The PDK used here is IHP SG13G2 with a modified .lib file: the timing, capacitance and power values were changed, while the .lef, .gds and wire RC files are unchanged. All results below are for the modified .lib, and differ from what the original PDK gives.

===== config.mk =====
export PLATFORM = ihp-sg13g2
export DESIGN_NAME = ring_frame_assembler
export DESIGN_NICKNAME = d
export VERILOG_FILES = /design/src/rtl/ring_pkg.sv /design/src/rtl/onehot4_check.sv /design/src/rtl/ring_frame_assembler.sv
export SDC_FILE = /design/constraint.sdc
export NUM_CORES = 1
export LEC_CHECK = 0
export BUFFER_PORTS_ARGS = -buffer_cell sg13g2_buf_2
export CAP_MARGIN = 0
export CORE_MARGIN = 20
export CORE_UTILIZATION = 40
export DETAILED_ROUTE_END_ITERATION = 10
export LIB_FILES = /design/modified/sg13g2_stdcell_typ_1p20V_25C.lib
export PLACE_DENSITY_LB_ADDON = 0.2
export SLEW_MARGIN = 20
export SYNTH_ARGS = -nofsm -noshare
export SYNTH_HDL_FRONTEND = slang
export SYNTH_HIERARCHICAL = 1
export SYNTH_SLANG_ARGS = --single-unit
export TNS_END_PERCENT = 50

===== constraint.sdc =====
create_clock -name clk -period 2.05 [get_ports clk]
set_input_delay 0.5125 -clock clk [delete_from_list [all_inputs] [get_ports clk]]
set_output_delay 0.5125 -clock clk [all_outputs]
set_load 0.01 [all_outputs]

===== src/rtl/ring_pkg.sv =====
// Shared types and phase encodings for consumers of the 4-phase one-hot ring counter.
`timescale 1ns/1ps
package ring_pkg;

    typedef enum logic [0:0] {
        SEEK     = 1'b0,
        ASSEMBLE = 1'b1
    } state_e;

    localparam logic [3:0] PH0 = 4'b1000;
    localparam logic [3:0] PH1 = 4'b0100;
    localparam logic [3:0] PH2 = 4'b0010;
    localparam logic [3:0] PH3 = 4'b0001;

endpackage


===== src/rtl/onehot4_check.sv =====
// Combinational one-hot validator: legal flag plus binary phase index (1000 -> 0 ... 0001 -> 3).
`timescale 1ns/1ps
module onehot4_check
    import ring_pkg::*;
(
    input  logic [3:0] vec,
    output logic       legal,
    output logic [1:0] idx
);

    // Decode the vector; anything that is not exactly one-hot is illegal
    always_comb begin
        legal = 1'b0;
        idx   = 2'd0;
        case (vec)
            PH0: begin legal = 1'b1; idx = 2'd0; end
            PH1: begin legal = 1'b1; idx = 2'd1; end
            PH2: begin legal = 1'b1; idx = 2'd2; end
            PH3: begin legal = 1'b1; idx = 2'd3; end
            default: begin legal = 1'b0; idx = 2'd0; end
        endcase
    end

endmodule


===== src/rtl/ring_frame_assembler.sv =====
// Turns the ring counter's phase rotation plus a serial bit per phase into 4-bit frames,
// with sequence-error, lock and frame-count reporting.
`timescale 1ns/1ps
module ring_frame_assembler
    import ring_pkg::*;
#(
    parameter int CNT_W = 8
) (
    input  logic             clk,
    input  logic             rst_n,
    input  logic [3:0]       phase,
    input  logic             din,
    input  logic             err_clr,
    output logic [3:0]       frame,
    output logic             frame_valid,
    output logic [1:0]       phase_idx,
    output logic             locked,
    output logic             phase_err,
    output logic [CNT_W-1:0] frame_cnt
);

    logic             ph_legal_s;
    logic [1:0]       ph_idx_s;
    logic             err_s;

    state_e           state_q, state_d;
    logic [1:0]       exp_q, exp_d;
    logic [3:0]       shift_q, shift_d;
    logic [3:0]       frame_q, frame_d;
    logic             frame_valid_q, frame_valid_d;
    logic [1:0]       phase_idx_q, phase_idx_d;
    logic             locked_q, locked_d;
    logic             phase_err_q, phase_err_d;
    logic [CNT_W-1:0] frame_cnt_q, frame_cnt_d;

    onehot4_check u_check (
        .vec   (phase),
        .legal (ph_legal_s),
        .idx   (ph_idx_s)
    );

    // Next-state: resync on 1000, advance on the expected phase, flag anything else
    always_comb begin
        state_d       = state_q;
        exp_d         = exp_q;
        shift_d       = shift_q;
        frame_d       = frame_q;
        frame_valid_d = 1'b0;
        phase_idx_d   = phase_idx_q;
        locked_d      = locked_q;
        frame_cnt_d   = frame_cnt_q;
        err_s         = 1'b0;
        if (err_clr) begin
            phase_err_d = 1'b0;
        end else begin
            phase_err_d = phase_err_q;
        end

        if (!ph_legal_s) begin
            err_s = 1'b1;
        end else begin
            phase_idx_d = ph_idx_s;
            if (ph_idx_s == 2'd0) begin
                shift_d = {din, 3'b000};
                exp_d   = 2'd1;
                state_d = ASSEMBLE;
            end else if (state_q == ASSEMBLE) begin
                if (ph_idx_s == exp_q) begin
                    if (ph_idx_s == 2'd3) begin
                        frame_d       = {shift_q[3:1], din};
                        frame_valid_d = 1'b1;
                        frame_cnt_d   = frame_cnt_q + {{(CNT_W-1){1'b0}}, 1'b1};
                        locked_d      = 1'b1;
                        shift_d       = 4'b0000;
                        exp_d         = 2'd0;
                        state_d       = SEEK;
                    end else begin
                        shift_d[2'd3 - ph_idx_s] = din;
                        exp_d = exp_q + 2'd1;
                    end
                end else begin
                    err_s = 1'b1;
                end
            end else begin
                // Legal non-1000 phase while seeking: counter has not come round yet
                state_d = SEEK;
            end
        end

        // An error outranks err_clr and drops the partial frame
        if (err_s) begin
            phase_err_d = 1'b1;
            locked_d    = 1'b0;
            shift_d     = 4'b0000;
            exp_d       = 2'd0;
            state_d     = SEEK;
        end else begin
            locked_d    = locked_d;
        end
    end

    // State and output registers
    always_ff @(posedge clk or negedge rst_n) begin
        if (!rst_n) begin
            state_q       <= SEEK;
            exp_q         <= 2'd0;
            shift_q       <= 4'b0000;
            frame_q       <= 4'b0000;
            frame_valid_q <= 1'b0;
            phase_idx_q   <= 2'd0;
            locked_q      <= 1'b0;
            phase_err_q   <= 1'b0;
            frame_cnt_q   <= {CNT_W{1'b0}};
        end else begin
            state_q       <= state_d;
            exp_q         <= exp_d;
            shift_q       <= shift_d;
            frame_q       <= frame_d;
            frame_valid_q <= frame_valid_d;
            phase_idx_q   <= phase_idx_d;
            locked_q      <= locked_d;
            phase_err_q   <= phase_err_d;
            frame_cnt_q   <= frame_cnt_d;
        end
    end

    assign frame       = frame_q;
    assign frame_valid = frame_valid_q;
    assign phase_idx   = phase_idx_q;
    assign locked      = locked_q;
    assign phase_err   = phase_err_q;
    assign frame_cnt   = frame_cnt_q;

endmodule


===== ihp-sg13g2_excerpts/config.mk =====
# Excerpt of ihp-sg13g2/config.mk
# A value set with ?= is a default, which the design's own settings replace.
export DONT_USE_CELLS += \
sg13g2_lgcp_1 \
sg13g2_sighold \
sg13g2_slgcp_1 \
sg13g2_dfrbp_2
export IO_PLACER_V ?= Metal2
export IO_PLACER_H ?= Metal3
export CORE_MARGIN ?= 17.5
export PLACE_DENSITY ?= 0.65
export MIN_ROUTING_LAYER    ?= Metal2
export MAX_ROUTING_LAYER    ?= Metal5

===== ihp-sg13g2_excerpts/tech.lef =====
# Excerpt of ihp-sg13g2/lef/sg13g2_tech.lef
LAYER Metal2
  TYPE ROUTING ;
  DIRECTION VERTICAL ;
  PITCH 0.48 ;
  WIDTH 0.20 ;
END Metal2
LAYER Metal3
  TYPE ROUTING ;
  DIRECTION HORIZONTAL ;
  PITCH 0.42 ;
  WIDTH 0.20 ;
END Metal3
LAYER Metal4
  TYPE ROUTING ;
  DIRECTION VERTICAL ;
  PITCH 0.48 ;
  WIDTH 0.20 ;
END Metal4
LAYER Metal5
  TYPE ROUTING ;
  DIRECTION HORIZONTAL ;
  PITCH 0.42 ;
  WIDTH 0.20 ;
END Metal5
# Excerpt of ihp-sg13g2/lef/sg13g2_stdcell.lef
SITE CoreSite
  CLASS CORE ;
  SIZE 0.48 BY 3.78 ;
END CoreSite

===== ihp-sg13g2_excerpts/setRC.tcl =====
# Excerpt of ihp-sg13g2/setRC.tcl
# Resistance in kohm and capacitance in pF, per um of wire. Final timing uses extracted values instead.
set_layer_rc -layer Metal2 -resistance 2.53519E-03 -capacitance 1.69121E-04
set_layer_rc -layer Metal3 -resistance 1.54329E-03 -capacitance 1.82832E-04
set_layer_rc -layer Metal4 -resistance 6.31424E-04 -capacitance 1.66454E-04
set_layer_rc -layer Metal5 -resistance 6.84051E-04 -capacitance 8.57431E-05
set_wire_rc -signal -resistance 2.07259E-03 -capacitance 1.73072E-04
set_wire_rc -clock -resistance 2.48603E-03 -capacitance 1.44812E-04

===== ihp-sg13g2_excerpts/modified/cells.lib =====
/* Modified .lib (not the original IHP SG13G2 values) */
/* An excerpt, not the whole library; the values are the modified ones that the flow read. Cells:
   for some kinds of gate, the type with the most total area after synthesis of run 1. Some cells of
   the worst setup path after layout of run 1 are included. Some of that path's arcs have their
   delay table, with only the index points near the path's slews and loads. Of an arc's conditions,
   only those that set its delay on the path are kept. The other tables are samples, cut to their
   first index points. Other cells, attributes and tables are omitted. */
/* /design/modified/sg13g2_stdcell_typ_1p20V_25C.lib (modified) */
library (sg13g2_stdcell_typ_1p20V_25C) {
  delay_model : table_lookup;
  capacitive_load_unit (1,pf);
  leakage_power_unit : "1pW";
  time_unit : "1ns";
  voltage_unit : "1V";
  nom_voltage : 1.2;
  power_lut_template (POWER_7x7ds1) {
    variable_1 : input_transition_time;
    variable_2 : total_output_net_capacitance;
  }
  lu_table_template (TIMING_DELAY_7x7ds1) {
    variable_1 : input_net_transition;
    variable_2 : total_output_net_capacitance;
  }
  power_lut_template (passive_POWER_7x1ds1) {
    variable_1 : input_transition_time;
  }
  cell (sg13g2_a21oi_1) {
    area : 9.072;
    cell_leakage_power : 144.241;
    pin (Y) {
      direction : "output";
      function : "!((A1*A2)+B1)";
      timing () {
        related_pin : "A2";
        timing_sense : negative_unate;
        timing_type : combinational;
        cell_fall (TIMING_DELAY_7x7ds1) {
          index_1 ("0.0186, 0.0966, 0.174");
          index_2 ("0.001, 0.0234");
          values ( \
            "0.0349811, 0.110594", \
            "0.0580202, 0.140466", \
            "0.0731647, 0.166338" \
          );
        }
      }
    }
    pin (A1) {
      direction : "input";
      capacitance : 0.00352629;
    }
    pin (A2) {
      direction : "input";
      capacitance : 0.0035679;
    }
    pin (B1) {
      direction : "input";
      capacitance : 0.0033676;
    }
  }
  cell (sg13g2_and3_1) {
    area : 12.7008;
    cell_leakage_power : 145.195;
    pin (X) {
      direction : "output";
      function : "(A*B*C)";
      timing () {
        related_pin : "A";
        timing_sense : positive_unate;
        timing_type : combinational;
        cell_rise (TIMING_DELAY_7x7ds1) {
          index_1 ("0.0186, 0.0966, 0.174");
          index_2 ("0.001, 0.0234");
          values ( \
            "0.0934964, 0.172128", \
            "0.126568, 0.205731", \
            "0.150643, 0.231402" \
          );
        }
      }
    }
    pin (A) {
      direction : "input";
      capacitance : 0.00268786;
    }
    pin (B) {
      direction : "input";
      capacitance : 0.00266527;
    }
    pin (C) {
      direction : "input";
      capacitance : 0.00267383;
    }
  }
  cell (sg13g2_buf_2) {
    area : 9.072;
    pin (X) {
      direction : "output";
      function : "A";
      timing () {
        related_pin : "A";
        timing_sense : positive_unate;
        timing_type : combinational;
        cell_fall (TIMING_DELAY_7x7ds1) {
          index_1 ("0.0186, 0.0966");
          index_2 ("0.001, 0.0468");
          values ( \
            "0.0628791, 0.126245", \
            "0.100249, 0.164953" \
          );
        }
      }
    }
    pin (A) {
      direction : "input";
      capacitance : 0.00220018;
    }
  }
  cell (sg13g2_buf_8) {
    area : 23.5872;
    cell_leakage_power : 741.178;
    pin (X) {
      direction : "output";
      function : "A";
    }
    pin (A) {
      direction : "input";
      capacitance : 0.00719526;
    }
  }
  cell (sg13g2_dfrbpq_1) {
    area : 48.9888;
    cell_leakage_power : 520.726;
    pin (Q) {
      direction : "output";
      function : "IQ";
      timing () {
        related_pin : "CLK";
        timing_sense : non_unate;
        timing_type : rising_edge;
        cell_rise (TIMING_DELAY_7x7ds1) {
          index_1 ("0.0186, 0.0966, 0.174");
          index_2 ("0.001, 0.0234");
          values ( \
            "0.139118, 0.197185", \
            "0.172556, 0.231135", \
            "0.195401, 0.253873" \
          );
        }
      }
    }
    pin (CLK) {
      direction : "input";
      capacitance : 0.00282507;
      internal_power () {
        rise_power (passive_POWER_7x1ds1) {
          index_1 ("0.0186, 0.0966");
          values ( \
            "0.00839557, 0.00810198" \
          );
        }
      }
    }
    pin (D) {
      direction : "input";
      capacitance : 0.00144801;
    }
    pin (RESET_B) {
      direction : "input";
      capacitance : 0.00518839;
    }
    ff (IQ,IQN) {
      clear : "RESET_B'";
      clocked_on : "CLK";
      next_state : "D";
    }
  }
  cell (sg13g2_inv_1) {
    area : 5.4432;
    cell_leakage_power : 48.5125;
    pin (Y) {
      direction : "output";
      function : "!(A)";
      timing () {
        related_pin : "A";
        timing_sense : negative_unate;
        timing_type : combinational;
        cell_rise (TIMING_DELAY_7x7ds1) {
          index_1 ("0.0186, 0.0966, 0.174");
          index_2 ("0.001, 0.0234, 0.039");
          values ( \
            "0.0166574, 0.0687665, 0.103791", \
            "0.0322651, 0.103177, 0.139597", \
            "0.040062, 0.130434, 0.171102" \
          );
        }
      }
    }
    pin (A) {
      direction : "input";
      capacitance : 0.00243733;
    }
  }
  cell (sg13g2_mux2_1) {
    area : 18.144;
    cell_leakage_power : 140.413;
    pin (X) {
      direction : "output";
      function : "(!S*A0)+(S*A1)";
      timing () {
        related_pin : "A0";
        timing_sense : positive_unate;
        timing_type : combinational;
        cell_rise (TIMING_DELAY_7x7ds1) {
          index_1 ("0.0186, 0.0966");
          index_2 ("0.001, 0.0234, 0.039");
          values ( \
            "0.0863164, 0.163473, 0.211971", \
            "0.125117, 0.202637, 0.251241" \
          );
        }
      }
      internal_power () {
        related_pin : "S";
        rise_power (POWER_7x7ds1) {
          index_1 ("0.0186, 0.0966, 0.174");
          index_2 ("0.001, 0.0234, 0.039");
          values ( \
            "0.00925831, 0.00964652, 0.00967457", \
            "0.00916514, 0.00953366, 0.00959323", \
            "0.00913331, 0.00942962, 0.00949246" \
          );
        }
      }
    }
    pin (A0) {
      direction : "input";
      capacitance : 0.00291958;
    }
    pin (A1) {
      direction : "input";
      capacitance : 0.00302884;
    }
    pin (S) {
      direction : "input";
      capacitance : 0.00530283;
    }
  }
  cell (sg13g2_nand2_1) {
    area : 7.2576;
    cell_leakage_power : 82.0581;
    pin (Y) {
      direction : "output";
      function : "!(A*B)";
    }
    pin (A) {
      direction : "input";
      capacitance : 0.00282821;
    }
    pin (B) {
      direction : "input";
      capacitance : 0.00291856;
    }
  }
  cell (sg13g2_nand2b_1) {
    area : 9.072;
    pin (Y) {
      direction : "output";
      function : "!(!A_N*B)";
      timing () {
        related_pin : "A_N";
        timing_sense : positive_unate;
        timing_type : combinational;
        cell_rise (TIMING_DELAY_7x7ds1) {
          index_1 ("0.0966, 0.174, 0.3294");
          index_2 ("0.001, 0.0234, 0.039");
          values ( \
            "0.0692073, 0.122703, 0.158106", \
            "0.0862448, 0.14023, 0.175577", \
            "0.110252, 0.166051, 0.201327" \
          );
        }
      }
    }
    pin (A_N) {
      direction : "input";
      capacitance : 0.00219734;
    }
    pin (B) {
      direction : "input";
      capacitance : 0.00296486;
    }
  }
  cell (sg13g2_nor2b_1) {
    area : 9.072;
    cell_leakage_power : 140.679;
    pin (Y) {
      direction : "output";
      function : "!(A+!B_N)";
      timing () {
        related_pin : "B_N";
        timing_sense : positive_unate;
        timing_type : combinational;
        cell_rise (TIMING_DELAY_7x7ds1) {
          index_1 ("0.174, 0.3294");
          index_2 ("0.001, 0.0234, 0.039");
          values ( \
            "0.149847, 0.305297, 0.411542", \
            "0.186039, 0.342428, 0.44892" \
          );
        }
      }
    }
    pin (A) {
      direction : "input";
      capacitance : 0.00280654;
    }
    pin (B_N) {
      direction : "input";
      capacitance : 0.00217529;
    }
  }
  cell (sg13g2_o21ai_1) {
    area : 9.072;
    cell_leakage_power : 87.3816;
    pin (Y) {
      direction : "output";
      function : "!((A1+A2)*B1)";
      timing () {
        related_pin : "A1";
        timing_sense : negative_unate;
        timing_type : combinational;
        cell_rise (TIMING_DELAY_7x7ds1) {
          index_1 ("0.0186, 0.0966, 0.174");
          index_2 ("0.001, 0.0234");
          values ( \
            "0.0835519, 0.279534", \
            "0.119185, 0.32004", \
            "0.142355, 0.354706" \
          );
        }
      }
    }
    pin (A1) {
      direction : "input";
      capacitance : 0.00273096;
    }
    pin (A2) {
      direction : "input";
      capacitance : 0.00270589;
    }
    pin (B1) {
      direction : "input";
      capacitance : 0.0025998;
    }
  }
  cell (sg13g2_or3_1) {
    area : 12.7008;
    cell_leakage_power : 81.6884;
    pin (X) {
      direction : "output";
      function : "(A+B+C)";
      timing () {
        related_pin : "A";
        timing_sense : positive_unate;
        timing_type : combinational;
        cell_rise (TIMING_DELAY_7x7ds1) {
          index_1 ("0.0186, 0.0966, 0.174");
          index_2 ("0.001, 0.0234");
          values ( \
            "0.0619741, 0.126909", \
            "0.101224, 0.166538", \
            "0.127909, 0.194271" \
          );
        }
      }
    }
    pin (A) {
      direction : "input";
      capacitance : 0.00249046;
    }
    pin (B) {
      direction : "input";
      capacitance : 0.00242652;
    }
    pin (C) {
      direction : "input";
      capacitance : 0.00230696;
    }
  }
  cell (sg13g2_xnor2_1) {
    area : 14.5152;
    cell_leakage_power : 196.715;
    pin (Y) {
      direction : "output";
      function : "!(A^B)";
      timing () {
        related_pin : "A";
        timing_sense : positive_unate;
        timing_type : combinational;
        when : "B";
        cell_fall (TIMING_DELAY_7x7ds1) {
          index_1 ("0.0186, 0.0966");
          index_2 ("0.001, 0.0234");
          values ( \
            "0.0939748, 0.221694", \
            "0.140889, 0.268876" \
          );
        }
      }
      internal_power () {
        related_pin : "B";
        rise_power (POWER_7x7ds1) {
          index_1 ("0.0186, 0.0966, 0.174");
          index_2 ("0.001, 0.0234, 0.039");
          values ( \
            "0.00469325, 0.00467374, 0.00456727", \
            "0.00449431, 0.00458732, 0.00456472", \
            "0.0044976, 0.00459555, 0.0045631" \
          );
        }
      }
    }
    pin (A) {
      direction : "input";
      capacitance : 0.00612775;
    }
    pin (B) {
      direction : "input";
      capacitance : 0.00554626;
    }
  }
}

The following results are with the modified .lib, not the original.
* Use of the excerpt's cells after synthesis of run 1
Cells by type:
- dfrbpq_1 | count 23, area 1126.7 um^2
- mux2_1 | count 7, area 127.0 um^2
- xnor2_1 | count 8, area 116.1 um^2
- nor2b_1 | count 8, area 72.6 um^2
- o21ai_1 | count 8, area 72.6 um^2
- nand2_1 | count 8, area 58.1 um^2
- a21oi_1 | count 6, area 54.4 um^2
- nand2b_1 | count 6, area 54.4 um^2
- buf_8 | count 2, area 47.2 um^2
- inv_1 | count 6, area 32.7 um^2
- and3_1 | count 2, area 25.4 um^2
- buf_2 | count 2, area 18.1 um^2
- or3_1 | count 1, area 12.7 um^2
- other types (12) | count 29, area 297.5 um^2
- all cells | count 116, area 2115.5 um^2

* Slew, load and delay along the final worst setup path of run 1
With extracted wires. A load is pins plus wire; the timer also models wire resistance, so a delay can differ from the table's value at that load.
Launch: path kind input port to flip-flop, input arrival 0.5125 ns
Arcs:
- buf_2 | timing arc A to X, transitions fall to fall, input wire delay 0.0000 ns, input slew 0.0001 ns, fanout 4, load capacitance 0.0228 pF, cell delay 0.0838 ns
- xnor2_1 | timing arc A to Y, transitions fall to fall, input wire delay 0.0002 ns, input slew 0.0475 ns, fanout 1, load capacitance 0.0048 pF, cell delay 0.1332 ns
- nor3_1 | timing arc C to Y, transitions fall to rise, input wire delay 0.0000 ns, input slew 0.0666 ns, fanout 3, load capacitance 0.0125 pF, cell delay 0.2065 ns
- buf_1 | timing arc A to X, transitions rise to rise, input wire delay 0.0001 ns, input slew 0.2245 ns, fanout 8, load capacitance 0.0296 pF, cell delay 0.2043 ns
- nand2b_1 | timing arc A_N to Y, transitions rise to rise, input wire delay 0.0003 ns, input slew 0.1314 ns, fanout 1, load capacitance 0.0059 pF, cell delay 0.0886 ns
- a21oi_1 | timing arc A2 to Y, transitions rise to fall, input wire delay 0.0000 ns, input slew 0.0445 ns, fanout 1, load capacitance 0.0047 pF, cell delay 0.0553 ns
- nor3_1 | timing arc C to Y, transitions fall to rise, input wire delay 0.0000 ns, input slew 0.0536 ns, fanout 5, load capacitance 0.0172 pF, cell delay 0.2514 ns
- nor2b_1 | timing arc B_N to Y, transitions rise to rise, input wire delay 0.0001 ns, input slew 0.2890 ns, fanout 1, load capacitance 0.0023 pF, cell delay 0.1857 ns
End of the path: data arrival time 1.7223 ns, data required time 2.1355 ns, setup slack 0.4132 ns

The following results are with the modified .lib, not the original.
==> impl_metrics.json, run 1 <==
{
  "dp_hpwl_mm": 2.77,
  "grt_pass1_wl_mm": 5.70,
  "antenna_found_initial": 0,
  "diodes": 0,
  "ys_types": 25,
  "rsz0062_at_grt": "false",
  "synthCells": 116,
  "fp.dieH_um": 113,
  "core_um2": 4930,
  "clkSinkCount": 23,
  "arrival_ns": 1.72,
  "vias": 871,
  "vias_per_cell": 5.85,
  "clock.fmax_ghz": 0.611,
  "finalHoldViolCount": 0,
  "p_total_mw": 0.741,
  "cts_setup_buffers": 0,
  "port-buffer-count": 24,
  "globalRoute.totalOverflow": 0,
  "fin_nets": 158,
  "gp_congestion": 0.470,
  "ys_warn_count": 4,
  "synthToLayoutAreaGrowth_pct": 13.7,
  "cts_buffers": 5,
  "worstPathRequired_ns": 2.14,
  "taps": 0,
  "hold_buffers": 0,
  "h-tree-depth": 2,
  "rows": 18,
  "min_period_ns": 1.64,
  "min_period_over_period_pct": 79.8,
  "seq_area_frac_synth_pct": 53.3,
  "crit_type": "in -> reg",
  "cts_root_buffer": "buf_4",
  "powerDensity_nw_per_um2": 308,
  "first_pass_iters": 4,
  "start_util_pct": 42.9,
  "cts_resized": 0,
  "synthesis.area_um2": 2120,
  "grt_usage_pct": 4.25,
  "vdd_ir_drop_max_uv": 1930,
  "setup_viol": 0,
  "grt_pass1_vias": 936,
  "multi_input_area_um2": 869,
  "startpoint_type": "input port",
  "wirelength_mm": 3.52,
  "synthDominantCellAreaShare_pct": 53.3,
  "drc_errors": 0,
  "p_leak_nw": 191,
  "maxSlewViolCount": 0,
  "die_x_um": 113,
  "clockBufferDepth": 2,
  "cp_max_fo": 8,
  "finalSetupTns_ns": 0,
  "skew_ns": 0.00422,
  "outcome": "finished, final reports clean",
  "fillCellCount": 306,
  "num_io_pins": 25,
  "final_util_pct": 48.8,
  "synth_nets": 124,
  "synth_area_leaders": "dfrbpq_1 (53%), mux2_1 (6.0%), xnor2_1 (5.5%), nor2b_1 (3.4%), o21ai_1 (3.4%)",
  "hold_path.class": "reg -> reg",
  "drtIter0Drc": 34,
  "syn_area_per_cell_um2": 18.2,
  "slew_headroom_pct": 88.5,
  "maxCapViolCount": 0,
  "yosys_register_bits": 23,
  "regArea_um2": 1130,
  "drive_above_1_share_pct": 22.1,
  "clk_pin_slew_worst_paths_ns": 0.04,
  "routedWlPerCell_um": 23.6,
  "clock_latency_ns": 0.19,
  "tightest_slew_ns": 0.289,
  "drv_fanout": 0,
  "endpoint_kind": "flop",
  "yosysTopAreaCell": "dfrbpq_1",
  "cts_tree": "built",
  "ant_nets": 0,
  "die_area_um2": 12700,
  "grt_max_degree": 9,
  "fin_hold_ws_ns": 0.269
}
[report_power, final]
part	switching [mW]	total, mW	internal (mW)
registers	0.00721	0.477	0.470
logic	0.0335	0.0607	0.0272
clock network	0.0932	0.203	0.109
total	0.134	0.741	0.607
[stage by stage]
| step | area, um^2 | setup slack [ns] | cells |
|---|---|---|---|
| after global placement | 2320 | 0.305 | 143 |
| after detailed placement | 2320 | 0.235 | 143 |
| after CTS | 2410 | 0.436 | 149 |
| final | 2410 | 0.413 | 149 |
| after global routing | 2410 | 0.292 | 149 |
| after floorplan | 2120 | 0.384 | 116 |
[critical path: stages]
cell,delay (ns)
buf_2,0.08
xnor2_1,0.13
nor3_1,0.21
buf_1,0.20
nand2b_1,0.09
a21oi_1,0.06
nor3_1,0.25
nor2b_1,0.19
[synth_stat cells (all sizes together)]
cell,number
or3,1
a22oi,2
nor3,6
nand2,9
nor2b,8
inv,6
nand3,5
nand3b,1
nor4,2
a221oi,1
o21ai,8
nor2,4
and3,2
nand4,2
nand2b,6
mux2,7
a21oi,6
dfrbpq,23
buf,7
xor2,2
xnor2,8
[worst paths after layout]
path,startpoint,to,slack (ns),cells past startpoint
setup reg to reg,exp_q[0],frame_cnt[7],1.03,4
min in group asynchronous,rst_n,exp_q[1],0.56,1
hold / removal,phase_err,phase_err,0.27,2
hold reg to reg,phase_err,phase_err,0.27,2
setup / recovery,phase[1],exp_q[0],0.41,8
max in group asynchronous,rst_n,frame_cnt[0],1.03,3
[cells by family (layout without fill, tap and decap cells)]
family	Yosys count	count (layout)	share of synthesized area [%]
compound gates	17	17	7.72
xor+xnor	10	10	6.86
buf+inv	13	46	5.66
flops	23	23	53.3
mux	7	7	6.00
simple gates	46	46	20.5
[layer usage]
metal	vias up	routed length, um	track usage [%]
Metal1	479	-	-
Metal2	380	1910	10.7
Metal3	12	1560	6.78
Metal4	0	49	0
Metal5	-	0	0
[area by class of cell]
class                      instances  share of cell area (%)
clock buffer                       6                    3.62
inverter                           6                    1.36
multi-input combinational         80                    36.1
sequential                        23                    46.8
timing repair buffer              34                    12.1
[flip-flops by register name, summed over array words and instances (netlist names)]
name         cells
exp_q            2
frame            4
frame_cnt        8
frame_valid      1
locked           1
phase_err        1
phase_idx        2
shift_q          3
state_q          1
[cells in the final DEF (no fill, tap or decap), drive strengths merged]
cell type	n
buf	40
dfrbpq	23
nand2	9
o21ai	8
xnor2	8
nor2b	8
mux2	7
inv	6
a21oi	6
nand2b	6
nor3	6
nand3	5
nor2	4
xor2	2
and3	2
nand4	2
a22oi	2
nor4	2
nand3b	1
a221oi	1
or3	1
(Power assumes the default switching activity.)
==> run 2: changes to the inputs <==
- ABC_AREA: unset -> 1
- clock period: 2.05 -> 1.7 ns (I/O delays scaled with it)
The following results are with the modified .lib, not the original.
==> run 2 against run 1 <==
  * Clock power up 19%
  * Worst hold slack lost 0.018 ns
  * Sequential power is 21% higher
  * Count of clock-buffer cells in the layout unchanged
  * Critical endpoint is now frame_cnt[5]
  * Largest power group unchanged
==> impl_metrics.json, run 2 <==
{
  "outcome": "finished, final reports clean",
  "swShare_pct": 19.1,
  "p_int_mw": 0.726,
  "largest_reg_flops": 8,
  "hold_path.class": "reg -> reg",
  "fp.dieH_um": 115,
  "grt_pass1_vias": 1019,
  "finalNonFillerCells": 189,
  "finalSetupTns_ns": 0,
  "worstPathRequired_ns": 1.79,
  "routedWlPerCell_um": 19.7,
  "cts_setup_buffers": 0,
  "arrival_ns": 1.46,
  "drtIter0Drc": 68,
  "layout_commonest_cell": "nand2_1",
  "synthesis.area_um2": 2280,
  "drc_errors": 0,
  "setup_viol": 0,
  "metal4WireLength_um": 18,
  "hold_buffers": 0,
  "gp_congestion": 0.501,
  "cp_max_fo": 8,
  "globalRoute.totalOverflow": 0,
  "skew_ns": 0.00268,
  "crit_type": "in -> reg",
  "vias_per_cell": 5.38,
  "core_um2": 5380,
  "synthTopCellsByCount": "nand2_1 (40), dfrbpq_1 (23), inv_1 (19)",
  "min_period_ns": 1.37,
  "synth.most_common_cell": "nand2_1",
  "seq_area_frac_synth_pct": 49.4,
  "grt_pass1_wl_mm": 6.18,
  "metal3_length_mm": 1.56,
  "power.share.clock_pct": 27.0,
  "clock.fmax_ghz": 0.732,
  "rows": 19,
  "combPwrFrac_pct": 8.9,
  "fillCellCount": 328,
  "start_util_pct": 42.4,
  "num_io_pins": 25,
  "dp_hpwl_mm": 2.98,
  "p_switching_mw": 0.171,
  "die_area_um2": 13300,
  "vdd_ir_drop_max_uv": 4430,
  "yosysTopAreaCell": "dfrbpq_1",
  "fin_nets": 198,
  "slew_headroom_pct": 90.5,
  "cts_buffers": 5,
  "startpoint_type": "input port",
  "synthCells": 156,
  "ys_warn_count": 4,
  "port-buffer-count": 24,
  "wirelength_mm": 3.73,
  "pwr-share-seq_pct": 64.1,
  "metal2_length_mm": 2.15,
  "clockBufferDepth": 2,
  "finalHoldViolCount": 0,
  "cts_root_buffer": "buf_4",
  "crit_start": "phase[0]",
  "grt_max_degree": 9,
  "yosys_register_bits": 23,
  "clk_pin_slew_worst_paths_ns": 0.04,
  "synthDominantCellAreaShare_pct": 49.4,
  "endpoint_kind": "flop",
  "reg2reg_from": "exp_q[0]",
  "clock_latency_ns": 0.19,
  "synthToLayoutAreaGrowth_pct": 12.3,
  "cts_resized": 0,
  "place_inst": 183,
  "ys_types": 20,
  "powerDensity_nw_per_um2": 351,
  "grt_usage_pct": 4.12,
  "die_x_um": 115,
  "min_period_over_period_pct": 80.3,
  "drv_fanout": 0,
  "drive_above_1_share_pct": 27.0,
  "taps": 0,
  "clkSinkCount": 23,
  "cts_tree": "built",
  "tightest_slew_ns": 0.238,
  "syn_area_per_cell_um2": 14.6,
  "h-tree-depth": 2,
  "antenna_found_initial": 0,
  "first_pass_iters": 4,
  "synth_nets": 164,
  "vias": 1016,
  "hp-start": "shift_q[1]",
  "final_cell_mix": "nand2_1 (40), buf_2 (26), dfrbpq_1 (23)",
  "maxCapViolCount": 0,
  "diodes": 0,
  "ant_nets": 0,
  "synth_ff_type": "dfrbpq_1",
  "maxSlewViolCount": 0,
  "synth_area_leaders": "dfrbpq_1 (49%), nand2_1 (13%), inv_1 (4.5%), nand2_2 (4.3%), a21oi_1 (3.6%)",
  "p_leak_nw": 217,
  "rsz0062_at_grt": "false"
}
## run 2: changes by cell type after synthesis, moves of 4 or more
| cell | delta |
|---|---|
| inv_2 | +5 |
| nand2_2 | +8 |
| nand4_1 | +4 |
| xnor2_1 | -6 |
| nand3_1 | +4 |
| inv_1 | +13 |
| nand2_1 | +32 |
| mux2_1 | -7 |
| nor2b_1 | -8 |
| nor2_1 | +5 |
## run 2: kinds of logic after synthesis
kind of cell	synth area share (%)
xor+xnor	2.55
simple gates	31.4
flops	49.4
compound gates	5.57
buf+inv	11.1
## run 2: final cells by class
class,instances,area (um^2),share of cell area (%)
multi-input combinational,102,900,35.2
sequential,23,1130,44.0
timing repair buffer,31,272,10.6
clock buffer,6,87.1,3.40
inverter,27,172,6.74
## run 2: worst paths after layout
check / end / slack, ns / cells after the start
max: frame_cnt[5] / 0.33 / 12
min: frame[1] / 0.25 / 2
min reg2reg: frame[1] / 0.25 / 2
min in group asynchronous: phase_idx[0] / 0.43 / 1
max in group asynchronous: frame[3] / 0.97 / 2
max reg2reg: frame_cnt[5] / 0.73 / 8
## run 2: stage by stage
| step | power [mW] | setup WS [ns] | hold WS (ns) | area [um^2] | utilization, % |
|---|---|---|---|---|---|
| floorplan | 0.627 | 0.458 | 0.229 | 2280 | - |
| global placement | 0.661 | 0.221 | 0.241 | 2470 | 46.0 |
| detailed placement | 0.663 | 0.153 | 0.245 | 2470 | 46.0 |
| CTS | 0.908 | 0.352 | 0.256 | 2560 | 47.6 |
| global route | 0.934 | 0.232 | 0.263 | 2560 | 47.6 |
| finish | 0.897 | 0.335 | 0.251 | 2560 | 47.6 |
## run 2: worst max-delay path, stage by stage
cell and delay [ns]:
buf_2 0.09, inv_4 0.02, nand2_1 0.04, a21oi_1 0.14
inv_1 0.10, nand2_2 0.08, nand2_2 0.05, nor2_2 0.16
buf_2 0.17, nand2b_1 0.08, nand2b_1 0.07, nand2_1 0.03
## run 2: power groups by stage
| stage | logic (mW) | clock network, mW | registers [mW] |
|---|---|---|---|
| after detailed placement | 0.0810 | 0 | 0.582 |
| after global placement | 0.0788 | 0 | 0.582 |
| after global routing | 0.0900 | 0.267 | 0.576 |
| final | 0.0798 | 0.242 | 0.575 |
| after CTS | 0.0809 | 0.252 | 0.576 |
| after floorplan | 0.0443 | 0 | 0.583 |
## run 2: per-layer routing
layer	global-route usage [%]	vias up	share of wire (%)
Metal2	10.6	438	58
Metal5	0	-	0
Metal3	6.43	8	42
Metal4	0	0	0.48
Metal1	-	570	-
==> run 3: changes to the inputs <==
- clock period: 1.7 -> 1.1 ns (I/O delays scaled with it)
The following results are with the modified .lib, not the original.
==> run 3 against run 2 <==
  * Routed wire length rose by 2.2%
  * Critical path type unchanged
  * Non-clock buffer count increased by 18
  * Register-to-register slack worse by 0.50 ns
  * Worst setup slack got worse by 0.24 ns
  * Count of clock-buffer cells in the layout unchanged
  * Via count up 3.5%
  * Sequential share of layout area down 2.3 points
  * Worst hold slack worse by 0.021 ns
  * Combinational power grew 77%
  * Sequential power is 55% higher
  * Clock power increased by 56%
  * Cell area is 5.5% higher
==> impl_metrics.json, run 3 (synthesized netlist as in run 2, its figures left out) <==
{
  "cts_tree": "built",
  "grt_pass1_vias": 1089,
  "grt_pass1_wl_mm": 6.52,
  "crit_path_cell_trace": "buf_2, inv_4, nand2_1, a21oi_1, nand2_2, inv_2, nand3_1, nor2_2, buf_2, nand2b_1, nand2b_1, nand2_1",
  "maxSlewViolCount": 0,
  "arrival_ns": 1.10,
  "start_util_pct": 42.4,
  "diodes": 0,
  "dp_hpwl_mm": 3.13,
  "cp_slowest_cell": "nor2_2",
  "fp.dieH_um": 115,
  "worstPathRequired_ns": 1.20,
  "clock.fmax_ghz": 0.999,
  "setup_viol": 0,
  "drive_above_1_share_pct": 26.6,
  "final_cell_mix": "nand2_1 (39), buf_2 (29), dfrbpq_1 (23)",
  "outcome": "finished, final reports clean",
  "h-tree-depth": 2,
  "maxCapViolCount": 0,
  "fin_nets": 216,
  "startpoint_type": "input port",
  "clockBufferDepth": 2,
  "antenna_found_initial": 0,
  "layout_commonest_cell": "nand2_1",
  "routedWlPerCell_um": 18.4,
  "drc_errors": 0,
  "gp_congestion": 0.498,
  "min_period_over_period_pct": 91.0,
  "cts_setup_buffers": 0,
  "cts_root_buffer": "buf_4",
  "hold_buffers": 0,
  "p_leak_nw": 204,
  "slew_headroom_pct": 92.8,
  "taps": 0,
  "clk_pin_slew_worst_paths_ns": 0.05,
  "cts_resized": 0,
  "vias": 1052,
  "port-buffer-count": 24,
  "die_area_um2": 13300,
  "ant_nets": 0,
  "endpoint_kind": "flop",
  "rows": 19,
  "core_um2": 5380,
  "final_util_pct": 50.2,
  "globalRoute.totalOverflow": 0,
  "cp_max_fo": 5,
  "crit_path_max_incr_delay_ns": 0.12,
  "num_io_pins": 25,
  "skew_ns": 0.00307,
  "ff2ff_setup_slack_ns": 0.23,
  "die_x_um": 115,
  "vias_per_cell": 5.08,
  "first_pass_iters": 4,
  "powerDensity_nw_per_um2": 522,
  "grt_usage_pct": 4.31,
  "largest_reg_flops": 8,
  "drv_fanout": 0,
  "cts_buffers": 5,
  "synthToLayoutAreaGrowth_pct": 18.4,
  "wirelength_mm": 3.81,
  "grt_max_degree": 9,
  "crit_type": "in -> reg",
  "min_period_ns": 1.00,
  "hold_path.class": "in -> reg",
  "finalHoldViolCount": 0,
  "tightest_slew_ns": 0.181,
  "fin_hold_ws_ns": 0.230,
  "vdd_ir_drop_max_uv": 3500,
  "rsz0062_at_grt": "true",
  "clkSinkCount": 23,
  "drtIter0Drc": 33,
  "clock_latency_ns": 0.19
}
==> run 3: layout make-up <==
type	instances	area, um^2
multi-input combinational	102	904
sequential	23	1130
clock buffer	6	87.1
fill	338	2680
timing repair buffer	49	408
inverter	27	172
==> run 3: final timing paths <==
kind	start	endpoint	depth (start not counted)
setup / recovery	phase[0]	frame_cnt[5]	12
min in group asynchronous	rst_n	exp_q[0]	1
setup reg to reg	exp_q[0]	frame_cnt[5]	8
hold reg to reg	shift_q[3]	frame[3]	2
hold / removal	err_clr	phase_err	2
max in group asynchronous	rst_n	frame_cnt[2]	2
==> run 3: worst max-delay path: cells and delay by family <==
family	cells	cell delay (ns)
buffers and inverters	4	0.27
and+or+nand+nor	7	0.45
AOI/OAI and AO/OA	1	0.11
==> run 3: power breakdown <==
group | switching (mW) | internal (mW)
Sequential | 0.0163 | 0.873
Clock | 0.173 | 0.204
Combinational | 0.0837 | 0.0574
==> run 3: layer usage <==
layer,GRT usage (%),vias to the layer above,routed length (um)
Metal3,6.46,13,1570
Metal5,0,-,0
Metal4,0.0704,0,52
Metal1,-,610,-
Metal2,11.4,429,2190
==> run 3: through the flow <==
stage | power, mW | setup slack [ns] | setup TNS [ns] | std cells | instance area [um^2]
floorplan | 0.969 | 0.00768 | 0 | 156 | 2280
global placement | 1.04 | -0.0948 | -0.942 | 201 | 2610
detailed placement | 1.04 | -0.125 | -1.68 | 201 | 2610
CTS | 1.42 | 0.0874 | 0 | 207 | 2690
global route | 1.47 | -0.00491 | -0.00742 | 207 | 2700
finish | 1.41 | 0.0990 | 0 | 207 | 2700
